==> src/rtl/cordic_muldiv_pipe.sv <==
// cordic_muldiv_pipe: fully pipelined linear-mode CORDIC multiply / divide unit.
//   One CORDIC iteration per pipeline stage: input register, ITER iteration
//   stages, output register. Latency ITER+2, throughput one op per cycle.
//   A global stall freezes every stage while the output is held.
//   Multiply: result = round(a * b / 2^(WIDTH-1)), b in Q1.(WIDTH-1).
//   Divide:   result = b / a in Q(WIDTH+1).(WIDTH-1), ovf when out of range.
// Configuration macro: CORDIC_DIV_EN. When it is undefined, divide mode is not
//   built, mode_i is ignored and ovf_o is tied low.
// Ports:
//   clk_i, aresetn_i    clock, async active-low reset
//   valid_i / ready_o   input handshake; ready_o = ~valid_o | ready_i
//   mode_i              0 = multiply, 1 = divide
//   a_i, b_i            signed operands (WIDTH bits)
//   valid_o / ready_i   output handshake
//   result_o            signed result (2*WIDTH bits)
//   ovf_o               divide out of range, qualified by valid_o
// Legal ITER range is 4..WIDTH.
module cordic_muldiv_pipe #(
  parameter int unsigned WIDTH = 16,
  parameter int unsigned ITER  = WIDTH
) (
  input  logic                 clk_i,
  input  logic                 aresetn_i,
  input  logic                 valid_i,
  output logic                 ready_o,
  input  logic                 mode_i,
  input  logic [WIDTH-1:0]     a_i,
  input  logic [WIDTH-1:0]     b_i,
  output logic                 valid_o,
  input  logic                 ready_i,
  output logic [2*WIDTH-1:0]   result_o,
  output logic                 ovf_o
);

  localparam int unsigned DW = 2*WIDTH + 2;  // two guard bits over the result width
  localparam int unsigned FB = WIDTH - 1;    // fraction bits of the aligned operands
  localparam logic [DW-1:0] HALF = DW'(1) << (FB - 1);

  typedef struct packed {
    logic                 mode;
    logic                 ovf;
    logic signed [DW-1:0] x;
    logic signed [DW-1:0] y;
    logic signed [DW-1:0] z;
  } stage_t;

  stage_t stage_q [0:ITER];
  logic   vld_q   [0:ITER];
  stage_t in_d;

  logic                 out_vld_q;
  logic                 out_ovf_q;
  logic [2*WIDTH-1:0]   out_res_q;
  logic                 adv_c;

  logic signed [DW-1:0] a_ext_c;
  logic signed [DW-1:0] b_ext_c;

  // Global stall: everything advances unless a result is waiting for the sink.
  assign adv_c   = ~out_vld_q | ready_i;
  assign ready_o = adv_c;

  assign a_ext_c = DW'($signed(a_i));
  assign b_ext_c = DW'($signed(b_i));

`ifdef CORDIC_DIV_EN
  logic signed [DW-1:0] abs_a_c;
  logic signed [DW-1:0] abs_b_c;
  logic                 div_ovf_c;

  // Quotient must satisfy |b/a| < 2 to fit the z accumulator range.
  assign abs_a_c   = a_ext_c[DW-1] ? -a_ext_c : a_ext_c;
  assign abs_b_c   = b_ext_c[DW-1] ? -b_ext_c : b_ext_c;
  assign div_ovf_c = (a_ext_c == '0) | (abs_b_c >= (abs_a_c <<< 1));
`else
  logic unused_mode;
  assign unused_mode = mode_i;
`endif

  // Input stage: align operands and load the CORDIC registers for the mode.
  always_comb begin
    in_d   = '0;
    in_d.x = a_ext_c <<< FB;
    in_d.z = b_ext_c;
`ifdef CORDIC_DIV_EN
    in_d.mode = mode_i;
    if (mode_i) begin
      in_d.y   = b_ext_c <<< FB;
      in_d.z   = '0;
      in_d.ovf = div_ovf_c;
    end
`endif
  end

  always_ff @(posedge clk_i or negedge aresetn_i) begin
    if (!aresetn_i) begin
      stage_q[0] <= '0;
      vld_q[0]   <= 1'b0;
    end else if (adv_c) begin
      stage_q[0] <= in_d;
      vld_q[0]   <= valid_i;
    end
  end

  // One linear-mode CORDIC iteration per stage.
  for (genvar i = 0; i < int'(ITER); i++) begin : g_iter
    localparam logic [DW-1:0] STEP = DW'(1) << (FB - i);

    stage_t               cur_c;
    stage_t               nxt_d;
    logic signed [DW-1:0] xs_c;

    assign cur_c = stage_q[i];
    assign xs_c  = $signed(cur_c.x) >>> i;

    always_comb begin
      nxt_d = cur_c;
`ifdef CORDIC_DIV_EN
      if (cur_c.mode) begin
        // Drive y toward zero; z accumulates the quotient.
        if (cur_c.y[DW-1] == cur_c.x[DW-1]) begin
          nxt_d.y = cur_c.y - xs_c;
          nxt_d.z = cur_c.z + STEP;
        end else begin
          nxt_d.y = cur_c.y + xs_c;
          nxt_d.z = cur_c.z - STEP;
        end
      end else
`endif
      begin
        // Drive z toward zero; y accumulates the product.
        if (!cur_c.z[DW-1]) begin
          nxt_d.y = cur_c.y + xs_c;
          nxt_d.z = cur_c.z - STEP;
        end else begin
          nxt_d.y = cur_c.y - xs_c;
          nxt_d.z = cur_c.z + STEP;
        end
      end
    end

    always_ff @(posedge clk_i or negedge aresetn_i) begin
      if (!aresetn_i) begin
        stage_q[i+1] <= '0;
        vld_q[i+1]   <= 1'b0;
      end else if (adv_c) begin
        stage_q[i+1] <= nxt_d;
        vld_q[i+1]   <= vld_q[i];
      end
    end
  end

  stage_t               last_c;
  logic signed [DW-1:0] mul_rnd_c;
  logic [2*WIDTH-1:0]   res_d;
  logic                 ovf_d;

  assign last_c    = stage_q[ITER];
  // Half-up rounding of the product to an integer.
  assign mul_rnd_c = $signed(last_c.y + HALF) >>> FB;

  always_comb begin
    res_d = mul_rnd_c[2*WIDTH-1:0];
    ovf_d = 1'b0;
`ifdef CORDIC_DIV_EN
    if (last_c.mode) begin
      ovf_d = last_c.ovf;
      res_d = last_c.ovf ? '0 : last_c.z[2*WIDTH-1:0];
    end
`endif
  end

  always_ff @(posedge clk_i or negedge aresetn_i) begin
    if (!aresetn_i) begin
      out_vld_q <= 1'b0;
      out_ovf_q <= 1'b0;
      out_res_q <= '0;
    end else if (adv_c) begin
      out_vld_q <= vld_q[ITER];
      if (vld_q[ITER]) begin
        out_res_q <= res_d;
        out_ovf_q <= ovf_d;
      end
    end
  end

  assign valid_o  = out_vld_q;
  assign result_o = out_res_q;
  assign ovf_o    = out_ovf_q;

  // Guard bits, x and (in multiply-only builds) z of the last stage are not needed.
  logic unused_bits;
  assign unused_bits = ^{last_c, mul_rnd_c};

endmodule

==> config.mk <==
export PLATFORM = asap7
export DESIGN_NAME = cordic_muldiv_pipe
export DESIGN_NICKNAME = d
export VERILOG_FILES = /design/src/rtl/cordic_muldiv_pipe.sv
export SDC_FILE = /design/constraint.sdc
export NUM_CORES = 2
export LEC_CHECK = 0
export ABC_AREA = 1
export ABC_CLOCK_PERIOD_IN_PS = 1525
export BUFFER_PORTS_ARGS = -buffer_cell BUFx2_ASAP7_75t_R
export CORE_MARGIN = 1.5
export CORE_UTILIZATION = 40
export CORNER = TC
export CTS_CLUSTER_DIAMETER = 50
export DETAILED_ROUTE_END_ITERATION = 12
export PLACE_DENSITY_LB_ADDON = 0.08
export SLEW_MARGIN = 20
export SYNTH_ARGS = -nofsm -noshare
export SYNTH_HDL_FRONTEND = slang
export SYNTH_SLANG_ARGS = --single-unit
==> constraint.sdc <==
# times in ps, capacitances in fF
create_clock -name clk_i -period 1525 [get_ports clk_i]
set_clock_uncertainty 5 [all_clocks]
set_input_delay 228.75 -clock clk_i [delete_from_list [all_inputs] [get_ports clk_i]]
set_output_delay 228.75 -clock clk_i [all_outputs]
set_load 5 [all_outputs]
==> flow_summary.json <==
{
  "final_cell_mix": "INVx1, AO21x1, NOR2x1",
  "end_kind": "output pin",
  "vias": 94600,
  "cts_setup_buffers": 0,
  "startpoint_type": "primary input",
  "regToRegSetupSlack_ps": 865,
  "ant_nets": 0,
  "rsz0062_at_grt": "no",
  "cts_tree": "built",
  "worst_ep_arrival_time_ps": 503,
  "finalCriticalPeriod_ps": 737,
  "drcViolationCount": 0,
  "vias_per_cell": 7.12,
  "grt_max_degree": 121,
  "clock_latency_ps": 129,
  "grt_pass1_vias": 89900,
  "ys_warn_count": 1,
  "synth.distinct_cells": 51,
  "cts_resized": 0,
  "yosysTopAreaCellShare_pct": 30.0,
  "cts_root_buffer": "BUFx16f",
  "drt_iter0_drc": 1463,
  "die_h_um": 62.7,
  "dr.pass1.iters": 4,
  "synthCells": 11700,
  "synth_area_leader_cell": "DFFASRHQNx1",
  "slew_headroom_pct": 4.77,
  "cts.sinks": 1128,
  "holdPathStages": 1,
  "crit_fanout": 33,
  "grt.overflow.total": 0,
  "port_buffers": 68,
  "worstPathRequired_ps": 1291,
  "fmax_mhz": 1360,
  "ff2ff_path_depth": 16,
  "drive_above_1_share_pct": 18.3,
  "cts_made_buffers": 79,
  "fillCellCount": 18600,
  "place.detailed.hpwl_um": 21900,
  "hp-class": "reg -> reg",
  "async_flop_share_pct": 100,
  "hold_path_end": "g_iter[3].cur_c[3]$_DFFE_PN0P_",
  "antenna_cells": 0,
  "place.gp.congestion": 0.565,
  "synthTopCellsByArea": "DFFASRHQNx1, OAI21x1, AO21x1",
  "path_class": "in -> out",
  "cts_hold_repair.buffers": 0,
  "synth.yosys.seq_area_share_pct": 30.0,
  "synth.avg_cell_area_um2": 0.122,
  "multi_input_area_um2": 892,
  "core_mm2": 0.00354,
  "grt_use_total_pct": 8.61,
  "rr_startpoint": "g_iter[5].cur_c[33]$_DFFE_PN0P_",
  "maxCapViolCount": 0,
  "rows": 220,
  "area_growth_pct": 6.44,
  "ys.flop_type": "DFFASRHQNx1",
  "status": "complete, no violations",
  "finalCritPeriodShare_pct": 48.3,
  "path_clk_slew_ps": 15,
  "seq_area_um2": 428,
  "die_area_mm2": 0.00394,
  "hold_viol": 0,
  "setup_viol": 0,
  "grt_pass1_wl_um": 46000,
  "netlist_area_mm2": 0.00143,
  "final_common_cell": "INVx1",
  "ys_seq_elements": 1128,
  "nNetsFinal": 12600,
  "reg2reg_to": "g_iter[6].cur_c[31]$_DFFE_PN0P_",
  "tightest_slew_ps": 305,
  "wire_per_inst_um": 2.15,
  "start_util_pct": 40.3,
  "min_from": "g_iter[3].cur_c[3]$_DFFE_PN0P_",
  "wirelength_um": 28500,
  "report.final.slew_viol_count": 0,
  "cts_buffer_depth": 4,
  "pin_count": 72,
  "tns_ps": 0,
  "die_w_um": 62.7,
  "htree_levels": 3
}
through the flow:
step / hold slack [ps] / setup WS [ps] / std cells / utilization (%) / instance area (um2)
6_report: 50.7 / 788 / 13300 / 42.9 / 1520
5_1_grt: 51.9 / 768 / 13300 / 42.9 / 1520
4_1_cts: 51.3 / 781 / 13300 / 42.8 / 1520
3_5_place_dp: 51.5 / 661 / 13100 / 41.6 / 1480
3_3_place_gp: 51.2 / 663 / 13100 / 41.6 / 1480
2_1_floorplan: 49.7 / 876 / 12800 / - / 1480
registers in the layout, summed over array words and instances, names as in the netlist:
signal	count
g_iter.xs_c	16
result_o	19
vld_q	17
valid_o	1
g_iter.cur_c	1055
last_c	20
metal layers:
layer | share of wire [%] | vias to the layer above | global-route usage [%] | wire [um]
M1 | - | 38200 | - | -
M7 | 0 | - | 0 | 0
M5 | 1.1 | 0 | 0.801 | 325
M4 | 3.4 | 191 | 0.943 | 982
M2 | 40 | 54300 | 19.4 | 11400
M3 | 55 | 1947 | 20.1 | 15800
M6 | 0 | 0 | 0 | 0
synth_stat cells (all sizes together), types with 13 or more instances:
master        n
AND2        701
AND3        101
AND4         14
AO21       1385
AO22         13
AO32         65
AOI21       672
BUF         452
DFFASRHQN  1128
FA           43
INV        1662
MAJ          29
NAND2      1199
NAND3       127
NOR2       1337
NOR3         37
OA21        333
OA211        14
OAI21      1141
OAI22       184
OR2          36
OR3         113
XNOR2       342
XOR2        484
area by class of cell:
cell class                      count  share of cell area, %
Tap cell                          662                   1.27
Clock buffer                      111                   2.60
Clock inverter                     28                  0.180
Tie cell                         1129                   3.25
Sequential cell                  1128                   28.1
Inverter                         1662                   4.81
Multi-Input combinational cell   8411                   58.7
Timing Repair Buffer              150                   1.02
worst max path at each step:
stage | startpoint | end | depth (start not counted)
2_1_floorplan | ready_i | ready_o | 6
3_3_place_gp | ready_i | g_iter[2].cur_c[65]$_DFFE_PN0P_ | 8
3_5_place_dp | ready_i | g_iter[2].cur_c[65]$_DFFE_PN0P_ | 8
4_1_cts | ready_i | ready_o | 4
5_1_grt | ready_i | ready_o | 4
6_report | ready_i | ready_o | 4
critical path: stages:
cell and delay [ps]:
BUFx2 30, NOR2x2 80, INVx4 65, BUFx2 57
logic make-up (layout without fill, tap and decap cells):
family | count (synthesis) | count (layout) | synth area share [%]
compound gates | 3832 | 3832 | 28.7
buf+inv | 2114 | 1951 | 7.54
simple gates | 3681 | 3681 | 23.7
other cells | 2 | 1129 | 0.00613
xor+xnor | 826 | 826 | 9.29
flops | 1128 | 1128 | 30.0
fa+ha+maj | 72 | 72 | 0.882
Power is left out: the tool's default activity adds up to more than one toggle a clock period on the data nets, which glitch-free logic cannot reach.
